[src/rtl/alu_mlal_sequencer.sv]
// Multi-cycle sequencer placed in front of ALUComb for long multiply-accumulate.
// An incoming MLAL is split into a held multiply step (MLALMul) followed by a
// single accumulate step (MLALAdd). The execute stage is stalled until the
// accumulate cycle. Every other ALU type is forwarded combinationally.
module alu_mlal_sequencer #(
    parameter int                    WORD_WIDTH   = 32,
    parameter int                    TYPE_WIDTH   = 8,
    parameter int                    MUL_CYCLES   = 1,
    parameter logic [TYPE_WIDTH-1:0] CODE_MLAL    = 8'h20,
    parameter logic [TYPE_WIDTH-1:0] CODE_MLALMUL = 8'h21,
    parameter logic [TYPE_WIDTH-1:0] CODE_MLALADD = 8'h22,
    parameter logic [TYPE_WIDTH-1:0] CODE_NOP     = 8'hFF
) (
    input  logic                  clock,
    input  logic                  reset,
    input  logic                  in_Valid,
    input  logic [TYPE_WIDTH-1:0] in_ALUType,
    input  logic [WORD_WIDTH-1:0] in_LeftOperand,
    input  logic [WORD_WIDTH-1:0] in_RightOperand,
    input  logic [WORD_WIDTH-1:0] in_ThirdOperand,
    input  logic [WORD_WIDTH-1:0] in_FourthOperand,
    input  logic                  in_LongMulSig,
    input  logic                  in_Flush,
    output logic [TYPE_WIDTH-1:0] out_ALUType,
    output logic [WORD_WIDTH-1:0] out_LeftOperand,
    output logic [WORD_WIDTH-1:0] out_RightOperand,
    output logic [WORD_WIDTH-1:0] out_ThirdOperand,
    output logic                  out_LongMulSig,
    output logic                  out_Stall,
    output logic                  out_Done,
    output logic                  out_Busy
);

    typedef enum logic [1:0] {
        S_IDLE = 2'd0,
        S_MUL  = 2'd1,
        S_ADD  = 2'd2
    } state_t;

    // Multiply hold counter; 4 bits covers the supported 1..15 hold cycles.
    localparam logic [3:0] COUNT_LOAD = 4'(MUL_CYCLES - 1);

    state_t                r_state;
    state_t                w_state_next;
    logic [3:0]            r_count;
    logic [3:0]            w_count_next;

    // Operands captured on the accept edge; the execute stage may change its
    // inputs freely while we are in MUL.
    logic [WORD_WIDTH-1:0] r_rm;
    logic [WORD_WIDTH-1:0] r_rs;
    logic [WORD_WIDTH-1:0] r_rdlo;
    logic [WORD_WIDTH-1:0] r_rdhi;
    logic                  r_sig;

    logic                  w_start;

    // Accept an MLAL only from IDLE, outside reset, and not in a flushed cycle.
    assign w_start = reset && (r_state == S_IDLE) && in_Valid &&
                     (in_ALUType == CODE_MLAL) && !in_Flush;

    assign out_Busy = (r_state != S_IDLE);

    // State register and multiply hold counter.
    always_ff @(posedge clock or negedge reset) begin
        if (!reset) begin
            r_state <= S_IDLE;
            r_count <= '0;
        end else begin
            r_state <= w_state_next;
            r_count <= w_count_next;
        end
    end

    // Operand capture on the accept edge only.
    always_ff @(posedge clock or negedge reset) begin
        if (!reset) begin
            r_rm   <= '0;
            r_rs   <= '0;
            r_rdlo <= '0;
            r_rdhi <= '0;
            r_sig  <= 1'b0;
        end else if (w_start) begin
            r_rm   <= in_LeftOperand;
            r_rs   <= in_RightOperand;
            r_rdlo <= in_ThirdOperand;
            r_rdhi <= in_FourthOperand;
            r_sig  <= in_LongMulSig;
        end
    end

    // Next-state and ALUComb drive; pass-through is the default behaviour.
    always_comb begin
        w_state_next     = r_state;
        w_count_next     = r_count;
        out_ALUType      = in_ALUType;
        out_LeftOperand  = in_LeftOperand;
        out_RightOperand = in_RightOperand;
        out_ThirdOperand = in_ThirdOperand;
        out_LongMulSig   = in_LongMulSig;
        out_Stall        = 1'b0;
        out_Done         = 1'b0;

        case (r_state)
            S_IDLE: begin
                if (w_start) begin
                    // ALUComb must not act on the raw MLAL code in the accept cycle.
                    out_ALUType  = CODE_NOP;
                    out_Stall    = 1'b1;
                    w_state_next = S_MUL;
                    w_count_next = COUNT_LOAD;
                end
            end
            S_MUL: begin
                out_ALUType      = CODE_MLALMUL;
                out_LeftOperand  = r_rm;
                out_RightOperand = r_rs;
                out_ThirdOperand = '0;
                out_LongMulSig   = r_sig;
                out_Stall        = 1'b1;
                if (r_count == 4'd0) begin
                    w_state_next = S_ADD;
                end else begin
                    w_count_next = r_count - 4'd1;
                end
            end
            S_ADD: begin
                // ALUComb adds {RdHi,RdLo} to its latched product; the stage
                // advances with that result, so no stall here.
                out_ALUType      = CODE_MLALADD;
                out_LeftOperand  = r_rdlo;
                out_RightOperand = r_rdhi;
                out_ThirdOperand = '0;
                out_LongMulSig   = r_sig;
                out_Done         = !in_Flush;
                w_state_next     = S_IDLE;
            end
            default: begin
                w_state_next = S_IDLE;
            end
        endcase

        // A flush abandons whatever sequence is in progress.
        if (in_Flush) begin
            w_state_next = S_IDLE;
        end
    end

endmodule

[config.mk]
export PLATFORM = asap7
export DESIGN_NAME = alu_mlal_sequencer
export DESIGN_NICKNAME = d
export VERILOG_FILES = /design/src/rtl/alu_mlal_sequencer.sv
export SDC_FILE = /design/constraint.sdc
export NUM_CORES = 1
export LEC_CHECK = 0
export ABC_AREA = 1
export CORE_ASPECT_RATIO = 0.5
export CORE_MARGIN = 0.5
export CORE_UTILIZATION = 50
export CORNER = TC
export DETAILED_ROUTE_END_ITERATION = 12
export DONT_BUFFER_PORTS = 1
export PLACE_DENSITY = 0.68
export RECOVER_POWER = 100
export SETUP_SLACK_MARGIN = 10.0
export SKIP_CTS_REPAIR_TIMING = 1
export SLEW_MARGIN = 20
export SYNTH_ARGS = -nofsm -noshare
export SYNTH_HDL_FRONTEND = slang
export SYNTH_SLANG_ARGS = --single-unit
[constraint.sdc]
# times in ps, capacitances in fF
create_clock -name clock -period 474 [get_ports clock]
set_input_delay 47.4 -clock clock [delete_from_list [all_inputs] [get_ports clock]]
set_output_delay 47.4 -clock clock [all_outputs]
set_load 1 [all_outputs]
==> results of run 1 <==
layout by cell type, fill, tap and decap left out:
| cell | instances |
|---|---|
| BUFx2 | 211 |
| NAND2x1 | 146 |
| INVx1 | 138 |
| DFFASRHQNx1 | 135 |
| TIEHIx1 | 135 |
| OAI21x1 | 133 |
| AND3x1 | 67 |
| AO221x1 | 64 |
| AND2x2 | 35 |
| BUFx10 | 22 |
| NOR2x1 | 11 |
| OA21x2 | 8 |
| AO21x1 | 5 |
| INVx3 | 5 |
| INVx4 | 4 |
| BUFx3 | 3 |
| AOI21x1 | 2 |
| INVx2 | 1 |
| NAND2x2 | 1 |
| NOR2x2 | 1 |
| NOR3x2 | 1 |
| NOR3x1 | 1 |
| OR3x1 | 1 |
| AND4x1 | 1 |
| OA211x2 | 1 |
| BUFx4 | 1 |
| BUFx8 | 1 |
| BUFx4f | 1 |
| BUFx5 | 1 |
registers in the layout, summed over array words and instances, names as in the netlist:
name and flops:
r_sig 1, r_count 4, r_rdhi 32, r_state 2, r_rm 32, r_rdlo 32, r_rs 32
per-stage QoR:
stage / util / setup WS (ps) / instances / hold slack (ps) / power [mW]
floorplan: - / 182 / 949 / 26.2 / 0.349
global placement: 0.526 / 105 / 979 / 27.9 / 0.351
detailed placement: 0.526 / 99.8 / 979 / 27.6 / 0.352
CTS: 0.550 / 5.64 / 1011 / -66.1 / 0.695
global route: 0.614 / 10.8 / 1214 / -42.0 / 0.738
finish: 0.614 / 33.7 / 1214 / -34.4 / 0.718
worst min path at each step:
stage / depth (start not counted) / to / start / slack [ps]
after floorplan: 0 / r_count[0]$_DFFE_PN0P_ / reset / 26
after global placement: 0 / r_rm[9]$_DFFE_PN0P_ / reset / 28
after detailed placement: 0 / r_rm[8]$_DFFE_PN0P_ / reset / 28
after CTS: 0 / r_rm[8]$_DFFE_PN0P_ / reset / -66
after global routing: 2 / r_rs[7]$_DFFE_PN0P_ / in_RightOperand[7] / -42
final: 2 / r_rs[7]$_DFFE_PN0P_ / in_RightOperand[7] / -34
layout make-up:
| type | count | area [um^2] | area share |
|---|---|---|---|
| clock buffer | 23 | 4.56 | 0.0333 |
| clock inverter | 9 | 0.714 | 0.00522 |
| inverter | 139 | 6.09 | 0.0445 |
| multi-input combinational | 478 | 50.0 | 0.366 |
| sequential | 135 | 51.2 | 0.374 |
| tap | 78 | 2.27 | 0.0166 |
| tie | 135 | 5.90 | 0.0431 |
| timing repair buffer | 217 | 16.1 | 0.118 |
routing by layer:
layer / vias to the layer above / routed length, um
M7: - / 0
M6: 0 / 0
M5: 0 / 137
M4: 198 / 289
M3: 644 / 1160
M2: 4638 / 813
M1: 3148 / -
power groups by stage:
stage | Clock [mW] | Sequential (mW) | Combinational, mW
floorplan | 0 | 0.314 | 0.0349
global placement | 0 | 0.314 | 0.0371
detailed placement | 0 | 0.314 | 0.0375
CTS | 0.350 | 0.307 | 0.0375
global route | 0.364 | 0.309 | 0.0651
finish | 0.348 | 0.309 | 0.0612
cell families after synthesis:
logic type             after synthesis  synth area share
AND/OR/NAND/NOR                    265             0.210
AO/OA/AOI/OAI                      213             0.235
buffers and inverters              201             0.100
flip-flops                         135             0.455
other                                1          0.000389
==> flow_metrics.env, run 1 <==
export IMPL_power_ir_vdd_worst_mv=2.85
export IMPL_finalSetupViolCount=0
export IMPL_clock_root_buffer="BUFx4"
export IMPL_grt_max_degree=137
export IMPL_worstPathCellList="INVx2 > BUFx2 > AND3x1 > AO221x1"
export IMPL_hold_class="input port to register"
export IMPL_startpoint_type="register"
export IMPL_synthArstFlopShare=1.00
export IMPL_powerDensity_nw_per_um2=5250
export IMPL_synthDistinctLibCells=23
export IMPL_cp_endpoint="out_RightOperand[8]"
export IMPL_post_drt_wl_per_cell_um=1.98
export IMPL_rsz0062_at_grt="false"
export IMPL_fp_row_count=39
export IMPL_reg2reg_slack_ps=36
export IMPL_stdcell_area_um2=137
export IMPL_power_frac_comb=0.085
export IMPL_final_min_clock_period_ps=440
export IMPL_vias=8628
export IMPL_critPathSlowestCell="BUFx2"
export IMPL_end_kind="output port"
export IMPL_grt_pass1_wl_um=3430
export IMPL_dieHeight_um=11.6
export IMPL_intPower_uw=535
export IMPL_n_fill_cell=1197
export IMPL_syn_mean_instance_area_um2=0.138
export IMPL_ys_warn_count=1
export IMPL_cp_num_cells=4
export IMPL_synth_flop_cell="DFFASRHQNx1"
export IMPL_grt_use_m2=0.231
export IMPL_r2r_cells=9
export IMPL_sw_frac_of_total=0.254
export IMPL_synth_area_leader_cell="DFFASRHQNx1"
export IMPL_fin_worst_skew_ps=4.36
export IMPL_cap_violations=0
export IMPL_drtAntennaViolNets=0
export IMPL_drc=0
export IMPL_max_slew_worst_pin_slew_ps=509
export IMPL_gr_usage_all_layers=0.103
export IMPL_critical_path_required_ps=427
export IMPL_crit_arrival_ps=393
export IMPL_leakage_nw=122
export IMPL_synthTopCellsByArea="DFFASRHQNx1 45%, OAI21x1 14%, NAND2x1 11%, AO221x1 8.3%, INVx1 5.4%"
export IMPL_critPathLaunch="r_state[0]$_DFFE_PN0P_"
export IMPL_finalSetupTns_ps=0
export IMPL_die_w_um=22.2
export IMPL_vias_per_cell=7.11
export IMPL_fmax_ghz=2.27
export IMPL_reg2reg_to="r_rm[21]$_DFFE_PN0P_"
export IMPL_cp_top_family="buffers and inverters"
export IMPL_gr_usage_m4=0.0511
export IMPL_cts_htree_levels=4
export IMPL_start_util=0.505
export IMPL_drt_iter0_drc=255
export IMPL_slew_viol_final=100
export IMPL_place_congestion=0.544
export IMPL_crit_fanout=67
export IMPL_critical_path_buf_inv_count=2
export IMPL_drt_total_wl_um=2400
export IMPL_dr_pass1_iters=4
export IMPL_failed_checks="hold timing, slew limit"
export IMPL_seq_power_share=0.430
export IMPL_power_switching_uw=183
export IMPL_r2r_start="r_state[0]$_DFFE_PN0P_"
export IMPL_hold_viol_final=64
export IMPL_syn_cell_area_um2=113
export IMPL_port_buffers=0
export IMPL_grt_busiest_layer="M2"
export IMPL_io_pins=249
export IMPL_yosysMostFrequentCell="NAND2x1"
export IMPL_cts_tree="built"
export IMPL_clockBufferDepth=2
export IMPL_clk_pin_slew_ps=15
export IMPL_grt_ovfl_total=0
export IMPL_cts_made_buffers=17
export IMPL_yosys_top_cells_count="145 x NAND2x1, 139 x INVx1, 135 x DFFASRHQNx1"
export IMPL_final_layout_size_suffix_gt1_frac=0.261
export IMPL_syn_inst=815
export IMPL_area_growth_pct=21.6
export IMPL_use_m3=0.189
export IMPL_status="finished with violations"
export IMPL_grt_pass1_vias=7134
export IMPL_synth_seq_cells=135
export IMPL_slowest_delay_ps=117
export IMPL_post_dp_hpwl_um=1480
export IMPL_seq_area_frac_synth=0.455
export IMPL_cts_sinks=135
export IMPL_postPlaceCellArea_um2=117
export IMPL_crit_type="register to output port"
export IMPL_fin_crit_sh=0.929
export IMPL_holdWs_ps=-34.4
export IMPL_nets=1264
export IMPL_insertion_delay_ps=84
export IMPL_diodes=0
export IMPL_p_clk_frac=0.485
export IMPL_fp_dieArea_um2=258
export IMPL_synth_top_area_frac=0.455
export IMPL_relSlewSlack=-0.590
export IMPL_core_area_um2=223
(Power assumes the default switching activity.)
==> inputs of run 2 (changes only) <==
CORE_MARGIN = 1   (was 0.5)
clock period = 530 ps   (was 474 ps; I/O delays follow)
==> run 2 against run 1 <==
Effect of this change:
- the flow finishes with violations (hold timing, capacitance limit, slew limit)
- design area shrank 0.28%
- critical endpoint is now r_rdhi[24]$_DFFE_PN0P_
- sequential power shrank 10%
- via count shrank 1.5%
- utilization shrank 0.17 points
- hold slack gained 5.7 ps
==> flow_metrics.env, run 2 (synthesis gave the netlist of run 1 again) <==
export IMPL_status="finished with violations"
export IMPL_failed_checks="hold timing, capacitance limit, slew limit"
export IMPL_drc=0
export IMPL_grt_busiest_layer="M2"
export IMPL_crit_arrival_ps=558
export IMPL_clk_pin_slew_ps=15
export IMPL_diodes=0
export IMPL_cap_violations=1
export IMPL_hold_viol_final=62
export IMPL_nets=1257
export IMPL_hold_class="input port to register"
export IMPL_leakage_nw=122
export IMPL_fin_worst_skew_ps=4.43
export IMPL_grt_use_m2=0.203
export IMPL_cts_sinks=135
export IMPL_io_pins=249
export IMPL_cts_htree_levels=4
export IMPL_core_area_um2=223
export IMPL_powerDensity_nw_per_um2=4830
export IMPL_mostFrequentLayoutCell="BUFx2"
export IMPL_grt_ovfl_total=0
export IMPL_slew_viol_final=134
export IMPL_grt_pass1_wl_um=3560
export IMPL_crit_type="register to register"
export IMPL_crit_fanout=81
export IMPL_mostFrequentLayoutCells="206 x BUFx2, 146 x NAND2x1, 138 x INVx1"
export IMPL_start_util=0.505
export IMPL_fmax_ghz=2.08
export IMPL_worst_slack_ps=49.8
export IMPL_cts_tree="built"
export IMPL_fp_dieArea_um2=293
export IMPL_grt_max_degree=137
export IMPL_startpoint_type="register"
export IMPL_holdWs_ps=-28.7
export IMPL_post_place_ws_ps=171
export IMPL_finalSetupTns_ps=0
export IMPL_dr_pass1_iters=4
export IMPL_max_slew_worst_pin_slew_ps=653
export IMPL_drtAntennaViolNets=0
export IMPL_insertion_delay_ps=84
export IMPL_use_m3=0.167
export IMPL_dieHeight_um=12.6
export IMPL_final_min_clock_period_ps=480
export IMPL_clock_root_buffer="BUFx4"
export IMPL_vias_per_cell=7.05
export IMPL_rsz0062_at_grt="false"
export IMPL_drt_iter0_drc=230
export IMPL_finalSetupViolCount=0
export IMPL_gr_usage_m4=0.0487
export IMPL_gr_usage_all_layers=0.0942
export IMPL_final_layout_size_suffix_gt1_frac=0.255
export IMPL_post_dp_hpwl_um=1550
export IMPL_power_ir_vdd_worst_mv=2.57
export IMPL_area_growth_pct=21.2
export IMPL_grt_pass1_vias=6999
export IMPL_post_drt_wl_per_cell_um=2.08
export IMPL_place_congestion=0.545
export IMPL_die_w_um=23.2
export IMPL_port_buffers=0
export IMPL_end_kind="register"
export IMPL_vias=8500
export IMPL_critical_path_required_ps=607
export IMPL_cts_made_buffers=17
export IMPL_drt_total_wl_um=2510
export IMPL_total_power_uw=660
export IMPL_fp_row_count=39
export IMPL_relSlewSlack=-1.04
export IMPL_clockBufferDepth=2
export IMPL_fin_crit_sh=0.906
## run 2: cell count changes in the layout (fill, tap and decap cells not counted), sizes merged
cell and delta:
INV -6, BUF -2
## run 2: layer usage
layer / vias to the layer above / share of wire / wire, um
M2: 4506 / 0.32 / 810
M4: 216 / 0.13 / 326
M1: 3134 / - / -
M7: - / 0 / 0
M3: 644 / 0.47 / 1170
M6: 0 / 0 / 0
M5: 0 / 0.079 / 199
## run 2: area by class of cell
class / count / area [um^2]
Fill cell: 1157 / 86.4
Sequential cell: 135 / 51.2
Multi-Input combinational cell: 478 / 49.9
Timing Repair Buffer: 210 / 15.5
Inverter: 139 / 6.09
Tie cell: 135 / 5.90
Clock buffer: 28 / 5.37
Tap cell: 78 / 2.27
Clock inverter: 3 / 0.248
## run 2: worst paths after layout
path / startpoint / endpoint / slack (ps) / cells past startpoint
max: r_state[1]$_DFFE_PN0P_ / r_rdhi[24]$_DFFE_PN0P_ / 50 / 9
min: in_RightOperand[6] / r_rs[6]$_DFFE_PN0P_ / -29 / 2
max reg2reg: r_state[1]$_DFFE_PN0P_ / r_rdhi[24]$_DFFE_PN0P_ / 50 / 9
min reg2reg: r_rdlo[11]$_DFFE_PN0P_ / r_rdlo[11]$_DFFE_PN0P_ / 56 / 1
max in group asynchronous: reset / r_rm[8]$_DFFE_PN0P_ / 259 / 3
min in group asynchronous: reset / r_rm[5]$_DFFE_PN0P_ / 99 / 2
## run 2: power by group
| part | leakage [nW] | internal [mW] | switching (mW) |
|---|---|---|---|
| clock | 8.18 | 0.208 | 0.120 |
| sequential | 27.5 | 0.271 | 0.00628 |
| combinational | 86.0 | 0.0248 | 0.0299 |
## run 2: worst max-delay path, stage by stage, from the launching register on
cell	delay, ps
DFFASRHQNx1	82
NAND2x1	42
NOR2x2	21
NAND2x2	16
NOR3x1	48
BUFx3	109
NAND2x1	44
BUFx2	29
OAI21x1	10
BUFx2	29
## run 2: metrics by stage
stage,instance area [um^2],instances,util,hold slack (ps)
after floorplan,118,949,-,31.8
after global placement,116,973,0.523,34.3
after detailed placement,116,973,0.523,34.1
after CTS,122,1004,0.548,-59.3
after global routing,136,1206,0.612,-34.6
final,136,1206,0.612,-28.7
==> inputs of run 3 (changes only) <==
==> constraint.sdc (replaced) <==
# times in ps, capacitances in fF
create_clock -name clock -period 490 [get_ports clock]
set_input_delay 0 -clock clock [delete_from_list [all_inputs] [get_ports clock]]
set_output_delay 0 -clock clock [all_outputs]
set_load 1 [all_outputs]
==> run 3 against run 2 <==
Effect of this change:
- the run ends with hold timing, slew limit unresolved
- first-iteration DRC count is 3.0% higher
- combinational power grew 8.8%
- cell count grew 0.83%
- wire length decreased by 1.2%
- sequential power increased by 7.9%
- non-clock buffer count is 9 higher
- clock skew is 0.26 ps lower
- setup slack worse by 13 ps
- highest routed layer unchanged
==> flow_metrics.env, run 3 (synthesis gave the netlist of run 1 again) <==
export IMPL_startpoint_type="register"
export IMPL_leakage_nw=123
export IMPL_start_util=0.505
export IMPL_cp_endpoint="r_rdlo[5]$_DFFE_PN0P_"
export IMPL_cts_sinks=135
export IMPL_cts_htree_levels=4
export IMPL_diodes=0
export IMPL_powerDensity_nw_per_um2=5140
export IMPL_critPathLaunch="r_state[0]$_DFFE_PN0P_"
export IMPL_mostFrequentLayoutCells="215 x BUFx2, 147 x NAND2x1, 138 x INVx1"
export IMPL_cts_made_buffers=17
export IMPL_reg2reg_to="r_rdlo[5]$_DFFE_PN0P_"
export IMPL_fmax_ghz=2.21
export IMPL_holdWs_ps=-81.2
export IMPL_drt_iter0_drc=237
export IMPL_clockBufferDepth=2
export IMPL_cap_violations=0
export IMPL_status="finished with violations"
export IMPL_place_congestion=0.546
export IMPL_cts_tree="built"
export IMPL_vias=8542
export IMPL_fin_worst_skew_ps=4.17
export IMPL_finalSetupTns_ps=0
export IMPL_drtAntennaViolNets=0
export IMPL_drt_total_wl_um=2480
export IMPL_fp_row_count=39
export IMPL_post_drt_wl_per_cell_um=2.04
export IMPL_end_kind="register"
export IMPL_insertion_delay_ps=84
export IMPL_power_ir_vdd_worst_mv=3.31
export IMPL_reg2reg_slack_ps=37
export IMPL_area_growth_pct=22.0
export IMPL_final_min_clock_period_ps=453
export IMPL_m2_length_um=774
export IMPL_nets=1266
export IMPL_m3RoutedLength_um=1180
export IMPL_finalSetupViolCount=0
export IMPL_grt_max_degree=137
export IMPL_final_layout_size_suffix_gt1_frac=0.262
export IMPL_crit_type="register to register"
export IMPL_post_dp_hpwl_um=1600
export IMPL_cp_common_cell="BUFx2"
export IMPL_drc=0
export IMPL_port_buffers=0
export IMPL_critPathSlowestCell="DFFASRHQNx1"
export IMPL_grt_ovfl_total=0
export IMPL_die_w_um=23.2
export IMPL_io_pins=249
export IMPL_grt_pass1_vias=7191
export IMPL_r2r_start="r_state[0]$_DFFE_PN0P_"
export IMPL_dr_pass1_iters=4
export IMPL_routed_wl_m4_um=340
export IMPL_r2r_cells=10
export IMPL_clock_root_buffer="BUFx4"
export IMPL_crit_arrival_ps=530
export IMPL_fp_dieArea_um2=293
export IMPL_utilization=0.616
export IMPL_core_area_um2=223
export IMPL_rsz0062_at_grt="false"
export IMPL_crit_fanout=27
export IMPL_critical_path_required_ps=567
export IMPL_vias_per_cell=7.02
export IMPL_clk_pin_slew_ps=14
export IMPL_relSlewSlack=-0.0703
export IMPL_worstPathCellList="NAND2x1 > NOR2x2 > NAND2x1 > NOR3x2 > BUFx2 > BUFx2 > NAND2x1 > BUFx2 > OAI21x1 > BUFx2"
export IMPL_dieHeight_um=12.6
export IMPL_hold_class="input port to register"
export IMPL_hold_viol_final=135
export IMPL_slowest_delay_ps=77
export IMPL_grt_pass1_wl_um=3660
export IMPL_gr_usage_all_layers=0.0966
export IMPL_max_slew_worst_pin_slew_ps=342
export IMPL_failed_checks="hold timing, slew limit"
export IMPL_mostFrequentLayoutCell="BUFx2"
export IMPL_slew_viol_final=111
export IMPL_fin_crit_sh=0.924
## run 3: cell types whose count changed in the layout (fill, tap and decap cells not counted), moves of 2 or more
cell,before,now
BUFx2,206,215
INVx4,2,0
INVx3,1,4
BUFx6f,0,2
BUFx3,4,1
## run 3: where the power goes
group	internal, mW	switching [mW]	total (mW)
registers	0.292	0.00689	0.299
logic	0.0271	0.0324	0.0596
clock network	0.219	0.129	0.348
## run 3: area by class of cell
cell class / count / area, um^2
Tap cell: 78 / 2.27
Inverter: 139 / 6.09
Clock inverter: 4 / 0.292
Multi-Input combinational cell: 478 / 50.0
Sequential cell: 135 / 51.2
Timing Repair Buffer: 219 / 16.3
Tie cell: 135 / 5.90
Fill cell: 1167 / 85.6
Clock buffer: 28 / 5.23
## run 3: how the worst min path moves through the flow
stage	slack, ps	start	depth (start not counted)	to
after floorplan	-21	reset	0	r_count[0]$_DFFE_PN0P_
after global placement	-19	reset	0	r_rm[8]$_DFFE_PN0P_
after detailed placement	-19	reset	0	r_rm[8]$_DFFE_PN0P_
after CTS	-112	reset	0	r_rm[8]$_DFFE_PN0P_
after global routing	-87	in_FourthOperand[6]	2	r_rdhi[6]$_DFFE_PN0P_
final	-81	in_FourthOperand[10]	2	r_rdhi[10]$_DFFE_PN0P_
## run 3: metrics by stage
step	total power, mW	instances	area [um^2]	hold slack (ps)	worst slack (ps)
floorplan	0.337	949	118	-21.2	226
global placement	0.340	981	117	-18.6	121
detailed placement	0.341	981	117	-19.4	116
CTS	0.686	1013	123	-112	23.5
global route	0.726	1216	137	-86.8	18.8
finish	0.706	1216	137	-81.2	37.1
## run 3: worst max-delay path: cells and delay by family (launching register included)
family	cells	cell delay (ps)
AO/OA/AOI/OAI	1	10
buffers and inverters	4	181
AND/OR/NAND/NOR	5	160
flip-flops	1	77
## run 3: layer usage
metal  vias up  share of wire  GRT usage
M7           -              0          0
M3         693           0.47      0.177
M5           0          0.076     0.0474
M6           0              0          0
M2        4497           0.31      0.212
M4         199           0.14     0.0454
M1        3153              -          -
